`src/rtl/led_step_pkg.sv`:
```
// Shared definitions for the LED step counter: position width helper,
// end-behaviour mode constants and the step command encoding.
package led_step_pkg;

  // End behaviour selectors for the WRAP parameter
  localparam bit WRAP_MODE     = 1'b1;
  localparam bit SATURATE_MODE = 1'b0;

  // Arbitrated step command for the position register
  typedef enum logic [1:0] {
    STEP_NONE = 2'd0,
    STEP_UP   = 2'd1,
    STEP_DOWN = 2'd2
  } step_e;

  // Position width: clog2 of the LED count, never narrower than one bit
  function automatic int pos_width(input int n);
    return (n <= 2) ? 1 : $clog2(n);
  endfunction

endpackage

```
`src/rtl/led_step_counter_button_conditioner.sv`:
```
// button_conditioner: 2-flop synchroniser, debounce, rising-edge detect and
// optional auto-repeat for one raw push button. Emits a single-cycle step pulse.
// Auto-repeat is built only when LED_STEP_AUTOREPEAT_EN is defined.
module button_conditioner
  import led_step_pkg::*;
#(
  parameter int DEBOUNCE_CYCLES = 16,
  parameter int HOLD_CYCLES     = 50_000_000,
  parameter int REPEAT_CYCLES   = 10_000_000
) (
  input  logic clk,
  input  logic rst_n,
  input  logic button_i,
  output logic step_o
);

  localparam int CNT_W = (DEBOUNCE_CYCLES <= 1) ? 1 : $clog2(DEBOUNCE_CYCLES);
  localparam logic [CNT_W-1:0] CNT_LAST = CNT_W'(DEBOUNCE_CYCLES - 1);

  logic [1:0]       sync_q;
  logic             deb_q, deb_d;
  logic [CNT_W-1:0] cnt_q, cnt_d;
  logic             deb_dly_q;
  logic             press_pulse;

  // Two-flop synchroniser for the asynchronous button pin
  always_ff @(posedge clk or negedge rst_n) begin
    if (!rst_n) sync_q <= 2'b00;
    else        sync_q <= {sync_q[0], button_i};
  end

  // Debounce: accept a new level only after it has differed for DEBOUNCE_CYCLES cycles
  always_comb begin
    deb_d = deb_q;
    cnt_d = cnt_q;
    if (sync_q[1] == deb_q) begin
      cnt_d = '0;
    end else if (cnt_q == CNT_LAST) begin
      deb_d = sync_q[1];
      cnt_d = '0;
    end else begin
      cnt_d = cnt_q + 1'b1;
    end
  end

  // Debounce state and one-cycle delayed copy for edge detection
  always_ff @(posedge clk or negedge rst_n) begin
    if (!rst_n) begin
      deb_q     <= 1'b0;
      cnt_q     <= '0;
      deb_dly_q <= 1'b0;
    end else begin
      deb_q     <= deb_d;
      cnt_q     <= cnt_d;
      deb_dly_q <= deb_q;
    end
  end

  // Press edge: only the rising edge of the debounced level produces a step
  assign press_pulse = deb_q & ~deb_dly_q;

`ifdef LED_STEP_AUTOREPEAT_EN
  localparam int RPT_MAX = (HOLD_CYCLES > REPEAT_CYCLES) ? HOLD_CYCLES : REPEAT_CYCLES;
  localparam int RPT_W   = $clog2(RPT_MAX + 1);
  localparam logic [RPT_W-1:0] HOLD_LAST   = RPT_W'(HOLD_CYCLES);
  localparam logic [RPT_W-1:0] REPEAT_LAST = RPT_W'(REPEAT_CYCLES);

  logic [RPT_W-1:0] rpt_cnt_q, rpt_cnt_d;
  logic             repeating_q, repeating_d;
  logic             repeat_pulse;

  // Hold/repeat timing: counter holds cycles since the press edge (or last repeat)
  always_comb begin
    rpt_cnt_d    = rpt_cnt_q;
    repeating_d  = repeating_q;
    repeat_pulse = 1'b0;
    if (!deb_q) begin
      rpt_cnt_d   = '0;
      repeating_d = 1'b0;
    end else if ((!repeating_q && rpt_cnt_q == HOLD_LAST) ||
                 ( repeating_q && rpt_cnt_q == REPEAT_LAST)) begin
      repeat_pulse = 1'b1;
      rpt_cnt_d    = {{(RPT_W-1){1'b0}}, 1'b1};
      repeating_d  = 1'b1;
    end else begin
      rpt_cnt_d = rpt_cnt_q + 1'b1;
    end
  end

  // Auto-repeat state registers
  always_ff @(posedge clk or negedge rst_n) begin
    if (!rst_n) begin
      rpt_cnt_q   <= '0;
      repeating_q <= 1'b0;
    end else begin
      rpt_cnt_q   <= rpt_cnt_d;
      repeating_q <= repeating_d;
    end
  end

  assign step_o = press_pulse | repeat_pulse;
`else
  // Hold/repeat timing has no meaning without auto-repeat
  logic unused_cfg;
  assign unused_cfg = ^{32'(HOLD_CYCLES), 32'(REPEAT_CYCLES)};

  assign step_o = press_pulse;
`endif

endmodule

```
`src/rtl/led_step_counter.sv`:
```
// led_step_counter: moves a single lit LED along an LED_COUNT-wide bar using
// two debounced push buttons, with wrap-around or saturating ends.
// Optional auto-repeat on long presses when LED_STEP_AUTOREPEAT_EN is defined.
module led_step_counter
  import led_step_pkg::*;
#(
  parameter int LED_COUNT       = 8,
  parameter int DEBOUNCE_CYCLES = 16,
  parameter int WRAP            = 1,
  parameter int HOLD_CYCLES     = 50_000_000,
  parameter int REPEAT_CYCLES   = 10_000_000
) (
  input  logic                              clk,
  input  logic                              reset,
  input  logic                              button_inc,
  input  logic                              button_dec,
  output logic [LED_COUNT-1:0]              led,
  output logic [pos_width(LED_COUNT)-1:0]   position
);

  localparam int POS_W = pos_width(LED_COUNT);
  localparam logic [POS_W-1:0] POS_MAX = POS_W'(LED_COUNT - 1);
  localparam bit END_MODE = (WRAP != 0) ? WRAP_MODE : SATURATE_MODE;

  logic [1:0]           buttons;
  logic [1:0]           step;      // [0] = inc, [1] = dec
  step_e                step_cmd;
  logic [POS_W-1:0]     pos_q, pos_d;
  logic [LED_COUNT-1:0] led_q, led_d;

  assign buttons = {button_dec, button_inc};

  // One conditioner per button
  genvar gi;
  generate
    for (gi = 0; gi < 2; gi++) begin : g_btn
      button_conditioner #(
        .DEBOUNCE_CYCLES (DEBOUNCE_CYCLES),
        .HOLD_CYCLES     (HOLD_CYCLES),
        .REPEAT_CYCLES   (REPEAT_CYCLES)
      ) u_cond (
        .clk      (clk),
        .rst_n    (reset),
        .button_i (buttons[gi]),
        .step_o   (step[gi])
      );
    end
  endgenerate

  // Arbitration: simultaneous up and down requests cancel
  always_comb begin
    step_cmd = STEP_NONE;
    if (step[0] && !step[1])      step_cmd = STEP_UP;
    else if (step[1] && !step[0]) step_cmd = STEP_DOWN;
  end

  // Next position with explicit end handling (safe for non-power-of-two counts)
  always_comb begin
    pos_d = pos_q;
    unique case (step_cmd)
      STEP_UP: begin
        if (pos_q == POS_MAX) pos_d = (END_MODE == WRAP_MODE) ? '0 : POS_MAX;
        else                  pos_d = pos_q + 1'b1;
      end
      STEP_DOWN: begin
        if (pos_q == '0) pos_d = (END_MODE == WRAP_MODE) ? POS_MAX : '0;
        else             pos_d = pos_q - 1'b1;
      end
      default: pos_d = pos_q;
    endcase
  end

  // One-hot decode of the next position so led and position update together
  generate
    for (gi = 0; gi < LED_COUNT; gi++) begin : g_dec
      assign led_d[gi] = (pos_d == POS_W'(gi));
    end
  endgenerate

  // Position and LED registers
  always_ff @(posedge clk or negedge reset) begin
    if (!reset) begin
      pos_q <= '0;
      led_q <= {{(LED_COUNT-1){1'b0}}, 1'b1};
    end else begin
      pos_q <= pos_d;
      led_q <= led_d;
    end
  end

  assign position = pos_q;
  assign led      = led_q;

endmodule
```
`config.mk`:
```
export PLATFORM = ihp-sg13g2
export DESIGN_NAME = led_step_counter
export DESIGN_NICKNAME = d
export VERILOG_FILES = /design/src/rtl/led_step_pkg.sv /design/src/rtl/led_step_counter_button_conditioner.sv /design/src/rtl/led_step_counter.sv
export SDC_FILE = /design/constraint.sdc
export NUM_CORES = 1
export LEC_CHECK = 0
export BUFFER_PORTS_ARGS = -buffer_cell sg13g2_buf_1
export CAP_MARGIN = 20
export CORE_AREA = 35 35 98 101
export CTS_BUF_LIST = sg13g2_buf_4 sg13g2_buf_8
export DETAILED_ROUTE_END_ITERATION = 7
export DIE_AREA = 0 0 133 136
export PLACE_DENSITY_LB_ADDON = 0.3
export SLEW_MARGIN = 25
export SYNTH_ARGS = -nofsm -noshare
export SYNTH_HDL_FRONTEND = slang
export SYNTH_SLANG_ARGS = --single-unit
```
`constraint.sdc`:
```
create_clock -name clk -period 1 [get_ports clk]
set_input_delay 0.2 -clock clk [delete_from_list [all_inputs] [get_ports clk]]
set_output_delay 0.2 -clock clk [all_outputs]
set_load 0.02 [all_outputs]
```
* Word-level counts from Yosys, hierarchy flattened
Cells that the tools add are included.
Cells by class: add/sub/neg operators 4, $mul 0, div/mod/pow operators 0, magnitude comparators 0, equality and inequality tests 14, shift operators 0, mux-type cells 9, bitwise logic cells 6, reductions and logical operators 8
Operators by type and width (number):
- $mux 4 | 4
- $eq 3x3->1 const B | 5
- $add 4x1->4 const B | 2
- $eq 4x4->1 const B | 2
- $eq 3x2->1 const B | 2
- $logic_not 3->1 | 2
- $mux 3 | 2
- $pmux 3 s2 | 1
- $mux 2 | 2
- $not 1->1 | 4
- $reduce_and 2->1 | 2
- $add 3x1->3 const B | 1
- $eq 3x1->1 const B | 1
- $sub 3x1->3 const B | 1
- $and 1x1->1 | 2
- $eq 1x1->1 | 2
- $eq 2x1->1 const B | 1
- $eq 2x2->1 const B | 1
- $logic_and 1x1->1 | 2
- $logic_not 1->1 | 2
Storage, ports and cells: register bits 27, latch bits 0, bits in writable memories 0, ROM bits 0, input port bits 4, output and inout port bits 11, memories kept 0

* Logic depth before layout (Yosys ltp)
Gate-level depths: netlist (run 1).
word-level depth 9, depth in mapped cells 5

* Cells and area by module
Synthesis (run 1) repeated with hierarchy kept, for this count alone.
Unflattened totals: cell total of the unflattened synthesis 97, area, all modules 2024.8 µm²
By module, submodules not included:
- button_conditioner | instances 2, cells each 21, area each 533.4 µm²
- led_step_counter | instances 1, cells each 55, area each 957.9 µm²

* Least setup slack after synthesis (run 1)
No wires, ideal clock.
kind register -> register, start point register g_btn[1].u_cond.deb_q, end point register led_q[3], in the netlist led[3], setup time 0.127 ns, arrival 0.782 ns, setup slack 0.091 ns, cell stages (with the launch flop) 5, path buffers 0, period minus slack after synthesis 0.909 ns, cells stage by stage dfrbpq_1 nor2b_2 xnor2_1 a21oi_1 o21ai_1
On the way: cells in the longest elaborated chain, start to end 7, elaborated cells between the ends (all ways) 10, those cells by class eq/ne (3); mux (3); bitwise (1); reduce/logical (3)
RTL lines:
- start, declared | line led_step_counter_button_conditioner.sv:21 | logic deb_q, deb_d;
- start signal, assigned | line led_step_counter_button_conditioner.sv:49 | deb_q <= 1'b0;
- start signal, assigned | line led_step_counter_button_conditioner.sv:53 | deb_q <= deb_d;
- $and 1x1->1 * | line led_step_counter_button_conditioner.sv:60 | assign press_pulse = deb_q & ~deb_dly_q;
- $logic_and 1x1->1 or $logic_not 1->1 (tied branches) | line led_step_counter.sv:54, led_step_counter.sv:53
- $mux 2 or $logic_and 1x1->1 (tied branches) | line led_step_counter.sv:54, led_step_counter.sv:53
- $mux 2 * | line led_step_counter.sv:53 | if (step[0] && !step[1]) step_cmd = STEP_UP;
- $eq 2x2->1 or $eq 2x1->1 (tied branches) | line led_step_counter.sv:60 | unique case (step_cmd)
- $pmux 3 s2 * | line led_step_counter.sv:60
- $eq 3x2->1 * | line led_step_counter.sv:76 | assign led_d[gi] = (pos_d == POS_W'(gi));
- named net led_d[3] | line led_step_counter.sv:29 | logic [LED_COUNT-1:0] led_q, led_d;
- end signal, assigned | line led_step_counter.sv:84 | led_q <= {{(LED_COUNT-1){1'b0}}, 1'b1};
- end signal, assigned | line led_step_counter.sv:87 | led_q <= led_d;
- end, declared | line led_step_counter.sv:29
The timed path passes the listed nets; every way through them passes the cells marked *. A chain may end at the register's enable or synchronous reset.

* Final worst setup path (run 1)
start point register pos_q[0], in the netlist position[0], end point register led_q[5], in the netlist led[5]
On the way: cells in the longest elaborated chain, start to end 4, elaborated cells between the ends (all ways) 8, those cells by class add/sub (2); eq/ne (2); mux (3); reduce/logical (1)
RTL lines:
- start, declared | line led_step_counter.sv:28 | logic [POS_W-1:0] pos_q, pos_d;
- start signal, assigned | line led_step_counter.sv:86 | pos_q <= pos_d;
- $sub 3x1->3 (tied with other cells) | line led_step_counter.sv:67 | else pos_d = pos_q - 1'b1;
- $mux 3 (on tied branches) | line led_step_counter.sv:66, led_step_counter.sv:62
- $pmux 3 s2 * | line led_step_counter.sv:60
- $eq 3x3->1 * | line led_step_counter.sv:76
- named net led_d[5] | line led_step_counter.sv:29
Marks and branches as above.

==> results of run 1 <==
[sequential cells by signal, indices dropped and copies added (netlist names)]
signal and count:
position 3, g_btn.u_cond.sync_q 4, g_btn.u_cond.deb_dly_q 2, g_btn.u_cond.deb_q 2, g_btn.u_cond.cnt_q 8, led 8
[layer usage]
| metal | vias up | track usage (%) | part of all wire [%] |
|---|---|---|---|
| Metal4 | 0 | 0 | 2.1 |
| Metal2 | 307 | 5.98 | 56 |
| Metal5 | - | 0 | 0 |
| Metal3 | 8 | 3.75 | 42 |
| Metal1 | 432 | - | - |
[path summary, 6_finish.rpt]
kind | from | cells past startpoint | to
max in group asynchronous | reset | 2 | led[7]
min in group asynchronous | reset | 1 | g_btn[0].u_cond.sync_q[0]
min | button_dec | 1 | g_btn[1].u_cond.sync_q[0]
max reg2reg | position[0] | 4 | led[5]
max | position[0] | 4 | led[5]
min reg2reg | g_btn[0].u_cond.sync_q[0] | 0 | g_btn[0].u_cond.sync_q[1]
[worst max-delay path, stage by stage, from the launching register on]
cell      delay, ns
dfrbpq_1       0.25
buf_1          0.16
nor3_1         0.19
a221oi_1       0.15
nor2_1         0.08
[cells by family (layout without fill, tap and decap cells)]
| kind of cell | Yosys count | after routing | synth area share (%) |
|---|---|---|---|
| AND/OR/NAND/NOR | 43 | 43 | 18.3 |
| flip-flops | 27 | 27 | 64.7 |
| AO/OA/AOI/OAI | 9 | 9 | 4.70 |
| multiplexers | 2 | 2 | 1.87 |
| buffers and inverters | 6 | 41 | 1.87 |
| XOR/XNOR | 12 | 12 | 8.53 |
[where the power goes]
group / internal (mW) / switching (mW)
combinational: 0.0293 / 0.0446
clock: 0.188 / 0.205
sequential: 1.50 / 0.0215
total: 1.71 / 0.271
[through the flow]
step	worst slack (ns)	instance area (um^2)	total power, mW	hold slack [ns]
2_1_floorplan	0.0909	2040	1.57	0.184
3_5_place_dp	0.0502	2220	1.61	0.185
4_1_cts	0.0259	2300	2.01	0.0753
3_3_place_gp	0.0906	2220	1.61	0.184
6_report	0.0470	2350	1.99	0.0833
5_1_grt	0.00854	2350	2.05	0.0628
[final cells by class]
class | count | area, um^2
clock buffers | 5 | 72.6
inverters | 3 | 16.3
multi-input cells | 66 | 699
repair buffers | 32 | 234
fillers | 189 | 1450
clock inverters | 1 | 5.44
flip-flops and latches | 27 | 1330
[cells in the mapped netlist]
cell type  number
and2_1          1
nand2_1         7
a221oi_1        2
dfrbpq_1       27
o21ai_1         3
and3_1          1
xor2_1          4
inv_1           3
nor4_1          2
mux2_2          1
nand3_1         4
a22oi_1         2
buf_1           3
nor2_1         15
a21oi_1         2
nor2b_1         1
nor2b_2         2
nor3_1          3
nand4_1         5
nand2b_1        2
xnor2_1         8
mux2_1          1
[timing repair]
item,CTS,global route
setup endpoints to repair,0,10
resized for setup,0,5
setup buffers,0,4
hold buffers,0,0
==> results.sh, run 1 <==
export IMPL_drv_slew=0
export IMPL_synth_nets=103
export IMPL_die_y_um=136
export IMPL_slew_headroom_pct=91.4
export IMPL_wl_metal3_um=1260
export IMPL_tightestPinTransition_ns=0.216
export IMPL_required_ns=1.06
export IMPL_drv_fanout=0
export IMPL_netlist_area_um2=2040
export IMPL_tns_ns=0
export IMPL_clk_pin_slew_ns=0.05
export IMPL_tritoncts="built"
export IMPL_status="completed"
export IMPL_drc_errors=0
export IMPL_min_period_over_period_pct=95.3
export IMPL_die_area_um2=18100
export IMPL_rsz0062_at_grt="no"
export IMPL_num_io_pins=15
export IMPL_rows=16
export IMPL_hold_violations=0
export IMPL_leakage_nw=102
export IMPL_dr_wl_metal4_um=62
export IMPL_synth_area_leaders="dfrbpq_1 (65%), xnor2_1 (5.7%), nor2_1 (5.3%)"
export IMPL_gp_congestion=0.469
export IMPL_dr_pass1_iters=4
export IMPL_post_drt_wl_per_cell_um=22.4
export IMPL_dp_hpwl_um=2320
export IMPL_drtIter0Drc=28
export IMPL_core_area_um2=3800
export IMPL_crit_path_end_kind="register"
export IMPL_grt_max_degree=9
export IMPL_syn_inst=99
export IMPL_grt_pass1_wl_um=4610
export IMPL_ctsHtreeMaxLevel=2
export IMPL_instances_no_fill=134
export IMPL_grt_pass1_vias=742
export IMPL_p_per_area_nw_per_um2=844
export IMPL_clk_latency_ns=0.19
export IMPL_drive_above_1_share_pct=9.70
export IMPL_final_common_cell="buf_1"
export IMPL_worstSetupStartpointType="register"
export IMPL_final_core_utilization_pct=61.9
export IMPL_area_growth_pct=15.2
export IMPL_cts_sinks=27
export IMPL_path_class="reg2reg"
export IMPL_yosys_area_top_type="dfrbpq_1"
export IMPL_peakVddDrop_mv=5.73
export IMPL_fmax_mhz=1050
export IMPL_synth_area_per_cell_um2=20.6
export IMPL_skew_ns=0.00627
export IMPL_vias_per_cell=5.57
export IMPL_synth_top_area_share_pct=64.7
export IMPL_num_vias=747
export IMPL_final_cell_mix="buf_1 (31), dfrbpq_1 (25), nor2_1 (15)"
export IMPL_hp_class="in2reg"
export IMPL_start_util_pct=53.7
export IMPL_regToRegSetupSlack_ns=0.05
export IMPL_nets=139
export IMPL_placed_cells=124
export IMPL_numPortBuffers=14
export IMPL_overflow=0
export IMPL_setup_viol=0
export IMPL_ys_types=22
export IMPL_cts_buffer_depth=2
export IMPL_clockRootBuffer="buf_4"
export IMPL_cts_buffers=5
export IMPL_ant_nets=0
export IMPL_arrival_ns=1.01
export IMPL_maxCapViolations=0
export IMPL_yosysWarnings=1
export IMPL_antenna_found_initial=0
export IMPL_die_w_um=133
export IMPL_synth_seq_area_share_pct=64.7
export IMPL_path_max_fanout=8
export IMPL_routed_wirelength_um=3000
export IMPL_tapCellCount=0
export IMPL_min_period_ns=0.953
export IMPL_grtUsageTotal_pct=2.37
export IMPL_synth_seq_cells=27
export IMPL_metal2_length_um=1680
export IMPL_antenna_cells=0
Note: power is estimated with default switching activity, not from simulation.
==> inputs of run 2 (changes only) <==
--- a/config.mk
+++ b/config.mk
@@ -7,10 +7,10 @@
 export LEC_CHECK = 0
 export BUFFER_PORTS_ARGS = -buffer_cell sg13g2_buf_1
 export CAP_MARGIN = 20
-export CORE_AREA = 35 35 98 101
+export CORE_MARGIN = 35
+export CORE_UTILIZATION = 50
 export CTS_BUF_LIST = sg13g2_buf_4 sg13g2_buf_8
 export DETAILED_ROUTE_END_ITERATION = 7
-export DIE_AREA = 0 0 133 136
 export PLACE_DENSITY_LB_ADDON = 0.3
 export SLEW_MARGIN = 25
 export SYNTH_ARGS = -nofsm -noshare
==> results.sh, run 2 (synthesized netlist as in run 1, its figures left out) <==
export IMPL_drive_above_1_share_pct=10.1
export IMPL_drv_slew=0
export IMPL_rsz0062_at_grt="yes"
export IMPL_clk_pin_slew_ns=0.04
export IMPL_cts_buffers=5
export IMPL_final_cell_mix="dfrbpq_1 (27), buf_1 (23), nor2_1 (15)"
export IMPL_hp_start="button_dec"
export IMPL_rows=16
export IMPL_worstSetupStartpointType="register"
export IMPL_core_area_um2=3860
export IMPL_numPortBuffers=14
export IMPL_grt_pass1_wl_um=4550
export IMPL_num_io_pins=15
export IMPL_required_ns=1.07
export IMPL_cts_buffer_depth=2
export IMPL_antenna_cells=0
export IMPL_cp_num_buf_inv=1
export IMPL_status="completed"
export IMPL_path_class="reg2reg"
export IMPL_area_growth_pct=13.7
export IMPL_tritoncts="built"
export IMPL_timing_rr_start="g_btn[0].u_cond.deb_q"
export IMPL_regToRegSetupSlack_ns=0.04
export IMPL_nets=134
export IMPL_leakage_nw=111
export IMPL_final_core_utilization_pct=60.2
export IMPL_start_util_pct=52.9
export IMPL_tapCellCount=0
export IMPL_grt_max_degree=9
export IMPL_drc_errors=0
export IMPL_rr_endpoint="led[2]"
export IMPL_cts_sinks=27
export IMPL_dp_hpwl_um=2310
export IMPL_cpPeakStageDelay_ns=0.23
export IMPL_min_period_over_period_pct=96.4
export IMPL_slowest_stage="dfrbpq_1"
export IMPL_final_common_cell="dfrbpq_1"
export IMPL_min_period_ns=0.964
export IMPL_num_vias=771
export IMPL_drtIter0Drc=21
export IMPL_die_y_um=134
export IMPL_min_delay_worst_endpoint="g_btn[1].u_cond.sync_q[0]"
export IMPL_hp_class="in2reg"
export IMPL_r2r_cells=5
export IMPL_n_fill_cell=181
export IMPL_ctsHtreeMaxLevel=2
export IMPL_gp_congestion=0.502
export IMPL_clockRootBuffer="buf_4"
export IMPL_die_w_um=134
export IMPL_grtUsageTotal_pct=2.35
export IMPL_dr_pass1_iters=4
export IMPL_die_area_um2=17900
export IMPL_hold_ws_ns=0.0855
export IMPL_grt_pass1_vias=730
export IMPL_wl_metal3_um=1430
export IMPL_fmax_mhz=1040
export IMPL_worstPathCellList="nor2b_2 -> xnor2_1 -> buf_8 -> a221oi_1 -> nor2_1"
export IMPL_dr_wl_metal4_um=31
export IMPL_cp_top_family="flip-flops"
export IMPL_tightestPinTransition_ns=0.278
export IMPL_setup_viol=0
export IMPL_post_drt_wl_per_cell_um=23.1
export IMPL_crit_path_end_kind="register"
export IMPL_p_per_area_nw_per_um2=854
export IMPL_slew_headroom_pct=88.9
export IMPL_hold_violations=0
export IMPL_metal2_length_um=1520
export IMPL_maxCapViolations=0
export IMPL_routed_wirelength_um=2980
export IMPL_drv_fanout=0
export IMPL_vias_per_cell=5.98
export IMPL_clk_latency_ns=0.19
export IMPL_overflow=0
export IMPL_hold_depth=1
export IMPL_ant_nets=0
export IMPL_arrival_ns=1.04
export IMPL_path_max_fanout=6
export IMPL_totalPowerFinal_mw=1.98
export IMPL_skew_ns=0.00310
export IMPL_peakVddDrop_mv=6.08
export IMPL_antenna_found_initial=0
-- run 2: cell types whose count changed in the layout (fill, tap and decap cells not counted), sizes merged --
| cell | previous run | this run |
|---|---|---|
| buf | 37 | 32 |
-- run 2: power breakdown --
part	internal, mW	switching, mW
clock	0.188	0.203
combinational	0.0288	0.0455
sequential	1.50	0.0202
total	1.71	0.269
-- run 2: worst max path at each step --
| stage | from | end | slack [ns] | depth (start not counted) |
|---|---|---|---|---|
| final | g_btn[0].u_cond.deb_q | led[2] | 0.04 | 5 |
| after global routing | g_btn[1].u_cond.deb_dly_q | position[2] | -0.006 | 4 |
| after CTS | g_btn[0].u_cond.deb_q | led[1] | 0.03 | 5 |
| after detailed placement | g_btn[0].u_cond.deb_q | led[3] | -0.04 | 4 |
| after global placement | g_btn[0].u_cond.deb_q | led[1] | 0.05 | 4 |
| after floorplan | g_btn[1].u_cond.deb_q | led[3] | 0.09 | 4 |
-- run 2: repair_timing --
item	CTS	global route
setup buffers	3	1
setup endpoints to repair	4	7
hold buffers	0	0
pin swaps	1	1
gates resized for setup	1	1
-- run 2: routing by layer --
metal	global-route usage, %	vias up	share of wire, %
Metal4	0	0	1.0
Metal5	0	-	0
Metal3	3.97	10	48
Metal1	-	419	-
Metal2	5.58	342	51
-- run 2: area by class of cell --
cell class / count / area [um^2] / area share [%]
Multi-Input combinational cell: 66 / 688 / 29.6
Inverter: 3 / 16.3 / 0.703
Clock buffer: 5 / 72.6 / 3.13
Clock inverter: 1 / 5.44 / 0.234
Sequential cell: 27 / 1320 / 57.0
Timing Repair Buffer: 27 / 218 / 9.38
-- run 2: stage by stage --
step	setup slack (ns)	instance area [um^2]	cells	TNS [ns]
finish	0.0358	2320	129	0
global route	-0.00629	2320	129	-0.00629
CTS	0.0290	2310	128	0
detailed placement	-0.0407	2190	119	-0.0878
global placement	0.0524	2190	119	0
floorplan	0.0909	2040	99	0
